<file path="src/rtl/hazard_controller.sv">
// Hazard sequencer for the 5-stage core: load-use stalls, taken-branch flushes and
// multi-cycle mul/div occupancy of EX with watchdog, plus saturating event counters.
module hazard_controller #(
    parameter int MD_TIMEOUT = 64,
    parameter int CNT_W      = 32
) (
    input  logic             clk,
    input  logic             rst_n,
    input  logic [4:0]       rs1_s2,
    input  logic [4:0]       rs2_s2,
    input  logic             uses_rs1_s2,
    input  logic             uses_rs2_s2,
    input  logic [4:0]       rd_s3,
    input  logic             MemRead_s3,
    input  logic             BrTaken_s3,
    input  logic             md_start_s3,
    input  logic             md_done,
    output logic             md_go,
    output logic             stall_s1,
    output logic             stall_s2,
    output logic             stall_s3,
    output logic             bubble_s3,
    output logic             flush_s2,
    output logic             bubble_s4,
    output logic             md_err,
    output logic [CNT_W-1:0] stall_cnt,
    output logic [CNT_W-1:0] flush_cnt
);

    localparam int WD_W = $clog2(MD_TIMEOUT + 1);

    typedef enum logic {
        RUN     = 1'b0,
        MD_WAIT = 1'b1
    } state_t;

    state_t            state_q, state_d;
    logic [WD_W-1:0]   wdog_q, wdog_d;
    logic              md_err_q, md_err_d;
    logic [CNT_W-1:0]  stall_cnt_q, stall_cnt_d;
    logic [CNT_W-1:0]  flush_cnt_q, flush_cnt_d;
    logic              load_use;
    logic              md_timeout;
    logic              br_flush;

    assign load_use = MemRead_s3 && (rd_s3 != 5'd0) &&
                      ((uses_rs1_s2 && (rd_s3 == rs1_s2)) ||
                       (uses_rs2_s2 && (rd_s3 == rs2_s2)));

    // The md_go cycle is watchdog cycle 0, so the count lags the cycle index by one.
    assign md_timeout = (state_q == MD_WAIT) && !md_done &&
                        (wdog_q == WD_W'(MD_TIMEOUT - 2));

    assign br_flush = (state_q == RUN) && BrTaken_s3;

    always_ff @(posedge clk or negedge rst_n) begin
        if (!rst_n) begin
            state_q     <= RUN;
            wdog_q      <= '0;
            md_err_q    <= 1'b0;
            stall_cnt_q <= '0;
            flush_cnt_q <= '0;
        end else begin
            state_q     <= state_d;
            wdog_q      <= wdog_d;
            md_err_q    <= md_err_d;
            stall_cnt_q <= stall_cnt_d;
            flush_cnt_q <= flush_cnt_d;
        end
    end

    always_comb begin
        state_d = state_q;
        wdog_d  = wdog_q;
        case (state_q)
            RUN: begin
                if (!BrTaken_s3 && md_start_s3) begin
                    state_d = MD_WAIT;
                    wdog_d  = '0;
                end
            end
            MD_WAIT: begin
                if (md_done || md_timeout) begin
                    state_d = RUN;
                end else begin
                    wdog_d = wdog_q + 1'b1;
                end
            end
            default: state_d = RUN;
        endcase
    end

    // Controls are forced low while reset is held so the pipeline sees no stale request.
    always_comb begin
        md_go     = 1'b0;
        stall_s1  = 1'b0;
        stall_s2  = 1'b0;
        stall_s3  = 1'b0;
        bubble_s3 = 1'b0;
        flush_s2  = 1'b0;
        bubble_s4 = 1'b0;
        if (rst_n) begin
            case (state_q)
                RUN: begin
                    if (BrTaken_s3) begin
                        flush_s2  = 1'b1;
                        bubble_s3 = 1'b1;
                    end else if (md_start_s3) begin
                        md_go     = 1'b1;
                        stall_s1  = 1'b1;
                        stall_s2  = 1'b1;
                        stall_s3  = 1'b1;
                        bubble_s4 = 1'b1;
                    end else if (load_use) begin
                        stall_s1  = 1'b1;
                        stall_s2  = 1'b1;
                        bubble_s3 = 1'b1;
                    end
                end
                MD_WAIT: begin
                    if (!md_done && !md_timeout) begin
                        stall_s1  = 1'b1;
                        stall_s2  = 1'b1;
                        stall_s3  = 1'b1;
                        bubble_s4 = 1'b1;
                    end
                end
                default: ;
            endcase
        end
    end

    always_comb begin
        md_err_d    = md_err_q || md_timeout;
        stall_cnt_d = stall_cnt_q;
        flush_cnt_d = flush_cnt_q;
        if (stall_s1 && (stall_cnt_q != {CNT_W{1'b1}})) begin
            stall_cnt_d = stall_cnt_q + 1'b1;
        end
        if (br_flush && (flush_cnt_q != {CNT_W{1'b1}})) begin
            flush_cnt_d = flush_cnt_q + 1'b1;
        end
    end

    assign md_err    = md_err_q;
    assign stall_cnt = stall_cnt_q;
    assign flush_cnt = flush_cnt_q;

endmodule

</file>
<file path="config.mk">
export PLATFORM = ihp-sg13g2
export DESIGN_NAME = hazard_controller
export DESIGN_NICKNAME = d
export VERILOG_FILES = /design/src/rtl/hazard_controller.sv
export SDC_FILE = /design/constraint.sdc
export NUM_CORES = 1
export LEC_CHECK = 0
export BUFFER_PORTS_ARGS = -buffer_cell sg13g2_buf_2
export CAP_MARGIN = 20
export CORE_MARGIN = 20
export CORE_UTILIZATION = 54
export DETAILED_ROUTE_END_ITERATION = 8
export GPL_ROUTABILITY_DRIVEN = 1
export PLACE_DENSITY = 0.81
export SLEW_MARGIN = 20
export SYNTH_ARGS = -nofsm -noshare
export SYNTH_HDL_FRONTEND = slang
export SYNTH_SLANG_ARGS = --single-unit
</file>
<file path="constraint.sdc">
create_clock -name clk -period 2.15 [get_ports clk]
set_clock_uncertainty 0.1 [all_clocks]
set_input_delay 0.43 -clock clk [delete_from_list [all_inputs] [get_ports clk]]
set_output_delay 0.43 -clock clk [all_outputs]
set_load 0.03 [all_outputs]
</file>
After elaboration in Yosys (flattened, before gate mapping)

Cells that the tools add are included.

Register bits after elaboration: 73
Input bits: 23

Bitwise operators: 1
Reductions and logical operators: 19
Muxes and demuxes: 25
Add/subtract/negate cells: 3
Equal/unequal tests: 7

Operators with widths:

| cell                                                  | count |
|---|---|
| adder 32 x 1 -> 32 bit, second input constant         | 2 |
| inequality test 32 bit, second input constant         | 2 |
| two-way mux 1 bit                                     | 19 |
| two-way mux 7 bit                                     | 2 |
| case mux 7 bit (2 select lines)                       | 1 |
| logical AND 1 bit                                     | 11 |
| equality test 5 bit                                   | 2 |
| adder 7 x 1 -> 7 bit, second input constant           | 1 |
| equality test 7 x 6 -> 1 bit, second input constant   | 1 |
| case mux 1 bit (2 select lines)                       | 3 |
| nonzero test 5 bit                                    | 1 |
| zero test 1 bit                                       | 3 |
| logical OR 1 bit                                      | 3 |
| inequality test 2 x 1 -> 1 bit, second input constant | 1 |
| inequality test 2 bit, second input constant          | 1 |
| AND reduction 2 bit                                   | 1 |
| NOT 1 bit                                             | 1 |

Depth between registers and ports, before layout

Gate-level depths: netlist of the first run.

Word-level depth: 10
Depth in mapped cells: 9
Depth with buffers taken out: 7

Worst setup path before layout of the first run

Ideal clock, no wire load.

Kind: input to output
Start: in rd_s3[1]
End: out stall_s2
Required time: 1.620 ns
Setup slack: 0.085 ns
Buffers on the path: 3
Arrival: 1.535 ns
Cell stages on the path: 9
Cell sequence: xor2_1 > nor4_1 > a22oi_1 > or4_1 > and2_1 > buf_8 > buf_8 > inv_1 > buf_1

Cells in the longest elaborated chain, start to end: 9
Elaborated cells on any way between the ends: 13

Ends and longest elaborated chain:

| item                                          | RTL line | source |
|---|---|---|
| start, declared                               | 13       | `input logic [4:0] rd_s3,` |
| equality test 5 bit, on equally long branches | 47, 48   |  |
| logical AND 1 bit, on equally long branches   | 47, 48   |  |
| logical OR 1 bit                              | 47       | `((uses_rs1_s2 && (rd_s3 == rs1_s2)) \|\|` |
| logical AND 1 bit *                           | 46       | `assign load_use = MemRead_s3 && (rd_s3 != 5'd0) &&` |
| two-way mux 1 bit * (3 in series)             | -        |  |
| case mux 1 bit (2 select lines) *             | -        |  |
| two-way mux 1 bit *                           | -        |  |
| end, declared                                 | 20       | `output logic stall_s2,` |

Every way passes the cells marked *; elsewhere a longest branch is shown, timed or not.

Final worst setup path of the first run

Start: reg wdog_q[4]
End: out stall_s2

Cells in the longest elaborated chain, start to end: 7

Ends and longest elaborated chain:

| item                            | RTL line | source |
|---|---|---|
| start, declared                 | 38       | `logic [WD_W-1:0] wdog_q, wdog_d;` |
| start signal, assigned          | 65       | `wdog_q <= wdog_d;` |
| equality test 7 x 6 -> 1 bit    | 52       | `(wdog_q == WD_W'(MD_TIMEOUT - 2));` |
| logical AND 1 bit               | 51       | `assign md_timeout = (state_q == MD_WAIT) && !md_done &&` |
| zero test 1 bit                 | 121      | `if (!md_done && !md_timeout) begin` |
| logical AND 1 bit               | 121      |  |
| two-way mux 1 bit               | 121      |  |
| case mux 1 bit (2 select lines) | 103      | `case (state_q)` |
| two-way mux 1 bit               | 102      | `if (rst_n) begin` |

No other way between the ends.

==> metrics.md, run 1 <==
| Metric | Value |
|---|---|
| CTS buffer count | `17` |
| Final worst-path cycle share | `93.1%` |
| Worst setup path class | `reg -> out` |
| Core Footprint | `approximately 0.012 mm²` |
| First-pass GRT wire length | `19,400 µm` |
| R2R cell count | `8` |
| Commonest non-fill, non-tap cell in the layout | `buf_2` |
| Tot Pwr | `3.55 mW` |
| Clk slew on worst S/H paths | `30 ps` |
| Crit path max-delay cell type | `dfrbpq_1` |
| Avg WL per Cell | `25.2 µm` |
| R2r endpoint | `stall_cnt[1]` |
| Placer Congestion | `0.563` |
| Most frequent cells in the layout | `buf_2 (95), dfrbpq_1 (73), xnor2_1 (42)` |
| Hold slack | `184 ps` |
| Die height | `~150 µm` |
| Vias in the first global route | `around 3,000` |
| Final nets | `roughly 500` |
| Max-Cap Viols | `0` |
| Boundary pin count | `95` |
| Filler instances | `565` |
| Hold Startpoint | `md_err` |
| Static leakage | `between 200 and 300 nW` |
| Highest cell delay on the worst timing path | `around 210 ps` |
| Largest net degree at the start of global routing | `17` |
| Crit-path max FO | `5` |
| Flops & latches, synth | `73` |
| Peak supply drop | `4.81 mV` |
| Critical path capture point type | `primary output` |
| Worst Hold End | `md_err` |
| Post-synthesis sequential area ratio | `52.8%` |
| Grt ovf | `0` |
| Final WS setup | `between 100 and 150 ps` |
| Status | `finished with violations` |
| Synth Warn # | `1` |
| CTS tree | `built` |
| Worst Path Arrival | `between 1000 and 1500 ps` |
| Design area | `between 0.008 and 0.009 mm²` |
| Post-synth top area share | `a little over half` |
| PortBufs | `94` |
| Reg2reg start | `stall_cnt[16]` |
| Via count | `2,832` |
| Post-route ant nets | `0` |
| Final wirelength | `about 12,000 µm` |
| Max-fanout violation count | `1` |
| Initial DRC count | `124` |
| Clk sink count | `between 70 and 80` |
| Layout area overhead | `19.6%` |
| Worst-path cell chain | `nand2_1 > nor4_2 > o21ai_1 > nand2_1 > and2_1 > inv_1 > buf_2` |
| Peak Freq | `500 MHz` |
| Syn_nets | `372` |
| Antenna violations before repair | `0` |
| Mapped Area | `a little under 0.007 mm²` |
| Clock root buffer master | `buf_4` |
| Latest clock arrival within the worst-skew pair | `around 330 ps` |
| Hpwl dp | `9760 µm` |
| Clock Path Buffers | `2` |
| Chip width | `152 µm` |
| Area after DPL | `between 0.007 and 0.008 mm²` |
| Avg Inst Size Synth | `between 15 and 20 µm²` |
| Worst R2R Setup Slack | `260 ps` |
| DP Worst Slack | `approximately 130 ps` |
| Pwr per Cell Area | `between 400 and 500 mW/mm²` |
| WHS Path Cells | `1` |
| Tightest Pin Transition | `between 300 and 400 ps` |
| Fin Setup TNS | `0 ps` |
| Drc violations | `0` |
| Row count | `28` |
| Tapcells | `0` |
| H-tree depth | `4` |
| Most area-consuming cells after synthesis | `dfrbpq_1 (53%), xnor2_1 (9.0%), xor2_1 (6.2%)` |
| Initial Util | `a little under three fifths` |
| Tmin final | `2000 ps` |
| Setup violators final | `0` |
| Synth unique cells | `33` |
| Top cell by count, worst path | `nand2_1` |
| Fraction of layout cells with a size suffix above 1 | `28.8%` |
| Mapped Cells | `349` |
| Failing checks | `fanout limit` |
| HP Class | `reg -> reg` |
| Via density | `between 5 and 6` |
| Gr usage total | `7.37%` |
| Max-slew violation count | `0` |
| Drt pass-1 iters | `4` |
| Ant diodes | `0` |
| Die footprint | `approximately 0.023 mm²` |
| Startpoint types | `flip-flop` |
| Slew Limit Headroom | `87.3%` |
| RSZ-0062 raised after global routing | `no` |
| Final Hold Fails | `0` |
| Synth Flop Type | `dfrbpq_1` |
| Critical Path RT | `approximately 1600 ps` |
| Area leader, netlist | `dfrbpq_1` |
worst max path at each step:
stage / slack [ps] / cells past startpoint / from / end
2_1_floorplan: 90 / 9 / rd_s3[1] / stall_s2
3_3_place_gp: 190 / 8 / rd_s3[1] / stall_s2
3_5_place_dp: 130 / 10 / rd_s3[1] / stall_cnt[20]
4_1_cts: 60 / 7 / wdog_q[4] / stall_s2
5_1_grt: 30 / 7 / wdog_q[4] / stall_s2
6_report: 150 / 7 / wdog_q[4] / stall_s2
state kept, by name, summed over array words and instances, names as in the netlist:
signal and flops:
flush_cnt 32, stall_cnt 32, wdog_q 7, md_err 1, state_q 1
metrics by stage:
step,cells,util (%)
after floorplan,349,-
after global placement,459,65.0
after detailed placement,459,65.0
after CTS,483,68.6
after global routing,483,68.7
final,483,68.7
synth_stat cells, drive strengths merged (9+ instances only):
library cell and number:
and2 9, xor2 29, nor3 18, xnor2 42
nand4 10, buf 10, dfrbpq 73, nand3 24
nor2 17, nor4 21, inv 23, nand2 28
repair_timing:
item | CTS | global route
setup buffers | 0 | 0
endpoints found under the hold margin | 0 | 0
hold buffers | 0 | 0
setup endpoints to repair | 0 | 2
resized for setup | 0 | 1
area by class of cell:
| class | count | area, µm² | share of cell area, % |
|---|---|---|---|
| Inverter | 23 | 127 | 1.57 |
| Timing Repair Buffer | 120 | 1060 | 13.1 |
| Sequential cell | 73 | 3580 | 44.2 |
| Clock inverter | 7 | 38.1 | 0.471 |
| Clock buffer | 17 | 392 | 4.84 |
| Multi-Input combinational cell | 243 | 2910 | 35.9 |
metal layers:
layer	up-vias	wire [µm]	GRT usage (%)
Metal5	-	0	0
Metal4	0	246	0
Metal3	43	5100	10.9
Metal2	1283	6800	19.6
Metal1	1506	-	-
where the power goes:
part	total, mW	internal [mW]	switching [mW]
clock	0.928	0.570	0.358
combinational	0.487	0.184	0.304
sequential	2.13	2.03	0.100
critical path, delay by kind of cell, from the launching register on:
family                 cells  cell delay, ps
flip-flops                 1             210
AO/OA/AOI/OAI              1             130
buffers and inverters      2             190
AND/OR/NAND/NOR            4             590
kinds of logic after synthesis:
| logic type | share of synthesized area (%) |
|---|---|
| and+or+nand+nor | 25.0 |
| DFF | 52.8 |
| xor gates and xnor gates | 15.2 |
| buffers and inverters | 4.40 |
| AOI/OAI and AO/OA | 1.74 |
| muxes | 0.804 |
(Power assumes the default switching activity.)
==> run 2: changes to the inputs <==
- CORE_UTILIZATION: 54 -> 56
- CTS_BUF_LIST: default -> sg13g2_buf_2 sg13g2_buf_4 sg13g2_buf_8
- PLACE_DENSITY: 0.81 -> 0.84
- REMOVE_ABC_BUFFERS: default -> 1
==> metrics.md, run 2 (synthesis gave the netlist of run 1 again) <==
| Metric | Value |
|---|---|
| Status | `finished with violations` |
| Failing checks | `fanout limit` |
| Max-fanout violation count | `1 (unchanged)` |
| Hpwl dp | `9750 µm (-0.19%)` |
| Ant diodes | `0 (unchanged)` |
| Final nets | `500 (-0.20%)` |
| Clock root buffer master | `buf_4` |
| Startpoint types | `input port` |
| Final worst-path cycle share | `91.6% (-1.4 points)` |
| Crit-path max FO | `3 (-2)` |
| Gr usage total | `7.53% (+0.16 points)` |
| Antenna violations before repair | `0 (unchanged)` |
| Placer Congestion | `0.516 (-8.3%)` |
| Critical path capture point type | `primary output` |
| Area after DPL | `0.00765 mm² (-0.14%)` |
| Clk sink count | `73 (unchanged)` |
| Peak Freq | `508 MHz (+1.6%)` |
| Most frequent cells in the layout | `buf_2 (97), dfrbpq_1 (73), xnor2_1 (42)` |
| Drc violations | `0 (unchanged)` |
| Crit path max-delay cell type | `or4_1` |
| Setup bufs post-CTS | `0 (unchanged)` |
| Via density | `5.81 (-0.89%)` |
| Tapcells | `0 (unchanged)` |
| First-pass GRT wire length | `18,600 µm (-4.2%)` |
| Setup violators final | `0 (unchanged)` |
| Die height | `150 µm (-1.3%)` |
| Post-route ant nets | `0 (unchanged)` |
| Pwr per Cell Area | `439 mW/mm² (+0.12%)` |
| Highest cell delay on the worst timing path | `220 ps (about the same)` |
| Peak supply drop | `4.59 mV (-4.6%)` |
| Post-CTS sizing | `0 (unchanged)` |
| Worst Path Arrival | `1440 ps (-30 ps)` |
| Worst R2R Setup Slack | `230 ps (-30 ps)` |
| Worst setup path class | `in -> out` |
| Tmin final | `1970 ps (-31.0 ps)` |
| Clk slew on worst S/H paths | `30 ps (about the same)` |
| PortBufs | `94 (unchanged)` |
| Hold slack | `188 ps (+3.38 ps)` |
| Final Hold Fails | `0 (unchanged)` |
| CTS buffer count | `17 (unchanged)` |
| DP Worst Slack | `85.1 ps (-47.6 ps)` |
| Worst-path cell chain | `buf_2 > xor2_1 > nor4_1 > a22oi_1 > or4_1 > and2_1 > inv_1 > buf_2` |
| Slew Limit Headroom | `83.0% (-4.3 points)` |
| RSZ-0062 raised after global routing | `no` |
| Max-Cap Viols | `0 (unchanged)` |
| HP Class | `reg -> reg` |
| Top cell by count, worst path | `buf_2` |
| Largest net degree at the start of global routing | `17 (unchanged)` |
| Max-slew violation count | `0 (unchanged)` |
| Clock Path Buffers | `2 (unchanged)` |
| Chip width | `150 µm (-1.3%)` |
| Boundary pin count | `95 (unchanged)` |
| Critical Path RT | `1620 ps (about the same)` |
| Avg WL per Cell | `25.1 µm (-0.19%)` |
| Die footprint | `0.0225 mm² (-2.6%)` |
| H-tree depth | `4 (unchanged)` |
| Core Footprint | `0.0116 mm² (-1.7%)` |
| Design area | `0.00809 mm² (-0.13%)` |
| Initial Util | `58.4% (+1.0 points)` |
| Cts hold-fix bufs | `0 (unchanged)` |
| Tightest Pin Transition | `427 ps (+108 ps)` |
| Commonest non-fill, non-tap cell in the layout | `buf_2` |
| Drt pass-1 iters | `4 (unchanged)` |
| Latest clock arrival within the worst-skew pair | `330 ps (about the same)` |
| Row count | `28 (unchanged)` |
| Via count | `2,801 (-1.1%)` |
| Final wirelength | `12,100 µm (-0.39%)` |
| Grt ovf | `0 (unchanged)` |
| Layout area overhead | `19.5%` |
| CTS tree | `built` |
| Initial DRC count | `172 (+39%)` |
| Static leakage | `266 nW (-4.2%)` |
| Final WS setup | `180 ps (+31.0 ps)` |
| Fraction of layout cells with a size suffix above 1 | `29.0% (+0.27 points)` |
| Vias in the first global route | `2,876 (-4.2%)` |
==> run 2: critical path: cells and delay by family <==
kind | cells | cell delay, ps
simple gates | 3 | 490
xor+xnor | 1 | 110
compound gates | 1 | 130
buf+inv | 3 | 280
==> run 2: path summary, 6_finish.rpt <==
path,startpoint,endpoint,depth (start not counted)
min,stall_cnt[9],stall_cnt[9],1
min in group asynchronous,rst_n,stall_cnt[1],2
max,rd_s3[1],stall_s1,8
min reg2reg,stall_cnt[9],stall_cnt[9],1
max in group asynchronous,rst_n,flush_cnt[20],5
max reg2reg,stall_cnt[1],stall_cnt[16],8
==> run 2: routing by layer <==
metal   track usage [%]  wire, µm  vias up
Metal5                0         1        -
Metal4                0       228        2
Metal3             11.4      5220       44
Metal2             19.7      6660     1247
Metal1                -         -     1508
==> run 2: layout make-up <==
| cell class | instances | area [µm²] |
|---|---|---|
| Fill cell | 552 | 3500 |
| Inverter | 23 | 127 |
| Timing Repair Buffer | 119 | 1050 |
| Clock buffer | 17 | 392 |
| Multi-Input combinational cell | 243 | 2910 |
| Clock inverter | 7 | 38.1 |
| Sequential cell | 73 | 3580 |
==> run 2: per-stage QoR <==
step,instances,total power [mW],setup TNS [ps],utilization (%)
2_1_floorplan,339,2.43,-14380,-
3_3_place_gp,458,2.63,0,66.0
3_5_place_dp,458,2.64,0,66.0
4_1_cts,482,3.57,0,69.7
5_1_grt,482,3.67,0,69.8
6_report,482,3.55,0,69.8
==> run 2: power by group <==
group	internal [mW]	total, mW	switching, mW
logic	0.182	0.485	0.303
clock network	0.570	0.929	0.359
registers	2.03	2.13	0.101
==> run 3: changes to the inputs <==
- CAP_MARGIN: 20 -> default
- CORE_MARGIN: 20 -> 30
- clock period: 2.15 -> 2 ns (I/O delays scaled with it)
==> metrics.md, run 3 (synthesis gave the netlist of run 1 again) <==
| Metric | Value |
|---|---|
| Peak supply drop | `7.16 mV (+56%)` |
| Final nets | `500 (unchanged)` |
| Chip width | `170 µm (+13%)` |
| Tot Pwr | `3.83 mW (+8.1%)` |
| Fin Setup TNS | `0 ps (unchanged)` |
| Final WS setup | `86.7 ps (-93.1 ps)` |
| Row count | `29 (+3.6%)` |
| Static leakage | `295 nW (+11%)` |
| Clk sink count | `73 (unchanged)` |
| Vias in the first global route | `2,963 (+3.0%)` |
| Max-fanout violation count | `1 (unchanged)` |
| Ant diodes | `0 (unchanged)` |
| Clock Path Buffers | `2 (unchanged)` |
| Avg WL per Cell | `28.1 µm (+12%)` |
| Crit-path max FO | `3 (unchanged)` |
| Pwr per Cell Area | `473 mW/mm² (+7.9%)` |
| HP Class | `reg -> reg` |
| Die height | `170 µm (+13%)` |
| Largest net degree at the start of global routing | `17 (unchanged)` |
| Commonest non-fill, non-tap cell in the layout | `buf_2` |
| Layout area overhead | `19.7%` |
| Startpoint types | `input port` |
| Final worst-path cycle share | `95.7%` |
| Initial Util | `56.4% (-2.0 points)` |
| Final wirelength | `13,500 µm (+12%)` |
| Initial DRC count | `151 (-12%)` |
| First-pass GRT wire length | `20,800 µm (+12%)` |
| Grt ovf | `0 (unchanged)` |
| Drt pass-1 iters | `4 (unchanged)` |
| H-tree depth | `4 (unchanged)` |
| Worst Path Arrival | `1410 ps (-30 ps)` |
| Final Hold Fails | `0 (unchanged)` |
| Post-route ant nets | `0 (unchanged)` |
| Gr usage total | `6.43% (-1.1 points)` |
| Boundary pin count | `95 (unchanged)` |
| DP Worst Slack | `-10.4 ps (-95.5 ps)` |
| Critical Path RT | `1500 ps (-120 ps)` |
| Via count | `2,851 (+1.8%)` |
| Tightest Pin Transition | `352 ps (-74.9 ps)` |
| Core Footprint | `0.0120 mm² (+3.6%)` |
| Hpwl dp | `10,800 µm (+10%)` |
| Via density | `5.91 (+1.8%)` |
| Placer Congestion | `0.526 (+2.0%)` |
| Failing checks | `fanout limit` |
| Tapcells | `0 (unchanged)` |
| Latest clock arrival within the worst-skew pair | `330 ps (about the same)` |
| Clk slew on worst S/H paths | `30 ps (about the same)` |
| Max-Cap Viols | `0 (unchanged)` |
| Peak Freq | `about 520 MHz` |
| Worst setup path class | `in -> out` |
| Max-slew violation count | `0 (unchanged)` |
| Most frequent cells in the layout | `buf_2 (95), dfrbpq_1 (73), xnor2_1 (42)` |
| Slew Limit Headroom | `86.0% (+3.0 points)` |
| Die footprint | `0.0289 mm² (+28%)` |
| CTS buffer count | `17 (unchanged)` |
| Critical path capture point type | `primary output` |
| Cts hold-fix bufs | `0 (unchanged)` |
| Status | `finished with violations` |
| CTS tree | `built` |
| Tmin final | `approximately 1900 ps` |
| Drc violations | `0 (unchanged)` |
| Setup violators final | `0 (unchanged)` |
| Clock root buffer master | `buf_4` |
| Antenna violations before repair | `0 (unchanged)` |
| PortBufs | `94 (unchanged)` |
| Fraction of layout cells with a size suffix above 1 | `29.5% (+0.41 points)` |
| Final Util | `67.5% (-2.3 points)` |
-- run 3: where the power goes --
part | switching, mW | internal (mW)
clock | 0.400 | 0.612
sequential | 0.108 | 2.18
combinational | 0.332 | 0.198
-- run 3: repair_timing --
item / in CTS / in global routing
endpoints found under the setup margin: 2 / 4
pin swaps: 0 / 3
hold endpoints to repair: 0 / 0
resized for setup: 1 / 5
setup buffers: 0 / 2
-- run 3: layout make-up --
cell class	count	area, µm²
fillers	561	3890
flip-flops and latches	73	3580
multi-input cells	243	2910
repair buffers	119	1060
clock buffers	17	392
inverters	23	129
clock inverters	7	38.1
-- run 3: layer usage --
metal,share of wire [%],GRT usage [%],routed length [µm]
Metal5,0,0,0
Metal2,58,17.4,7810
Metal3,39,9.09,5340
Metal4,2.8,0.203,374
-- run 3: worst paths after layout --
check	start	endpoint	slack [ps]	cells past startpoint
max in group asynchronous	rst_n	flush_cnt[28]	850	4
setup / recovery	rd_s3[1]	stall_s2	90	8
setup reg to reg	stall_cnt[1]	stall_cnt[19]	140	8
hold reg to reg	md_err	md_err	190	1
hold / removal	md_err	md_err	190	1
min in group asynchronous	rst_n	stall_cnt[9]	230	1
-- run 3: metrics by stage --
| stage | hold slack [ps] | instance area (µm²) | instances |
|---|---|---|---|
| 2_1_floorplan | 184 | 6600 | 339 |
| 3_3_place_gp | 178 | 7630 | 456 |
| 3_5_place_dp | 181 | 7630 | 456 |
| 4_1_cts | 190 | 8070 | 480 |
| 5_1_grt | 196 | 8100 | 482 |
| 6_report | 186 | 8100 | 482 |
-- run 3: critical path: stages --
cell and delay [ps]:
buf_2 80, xor2_1 110, nor4_1 180, a22oi_1 130, or4_1 220, and2_1 130, inv_2 60, buf_4 120
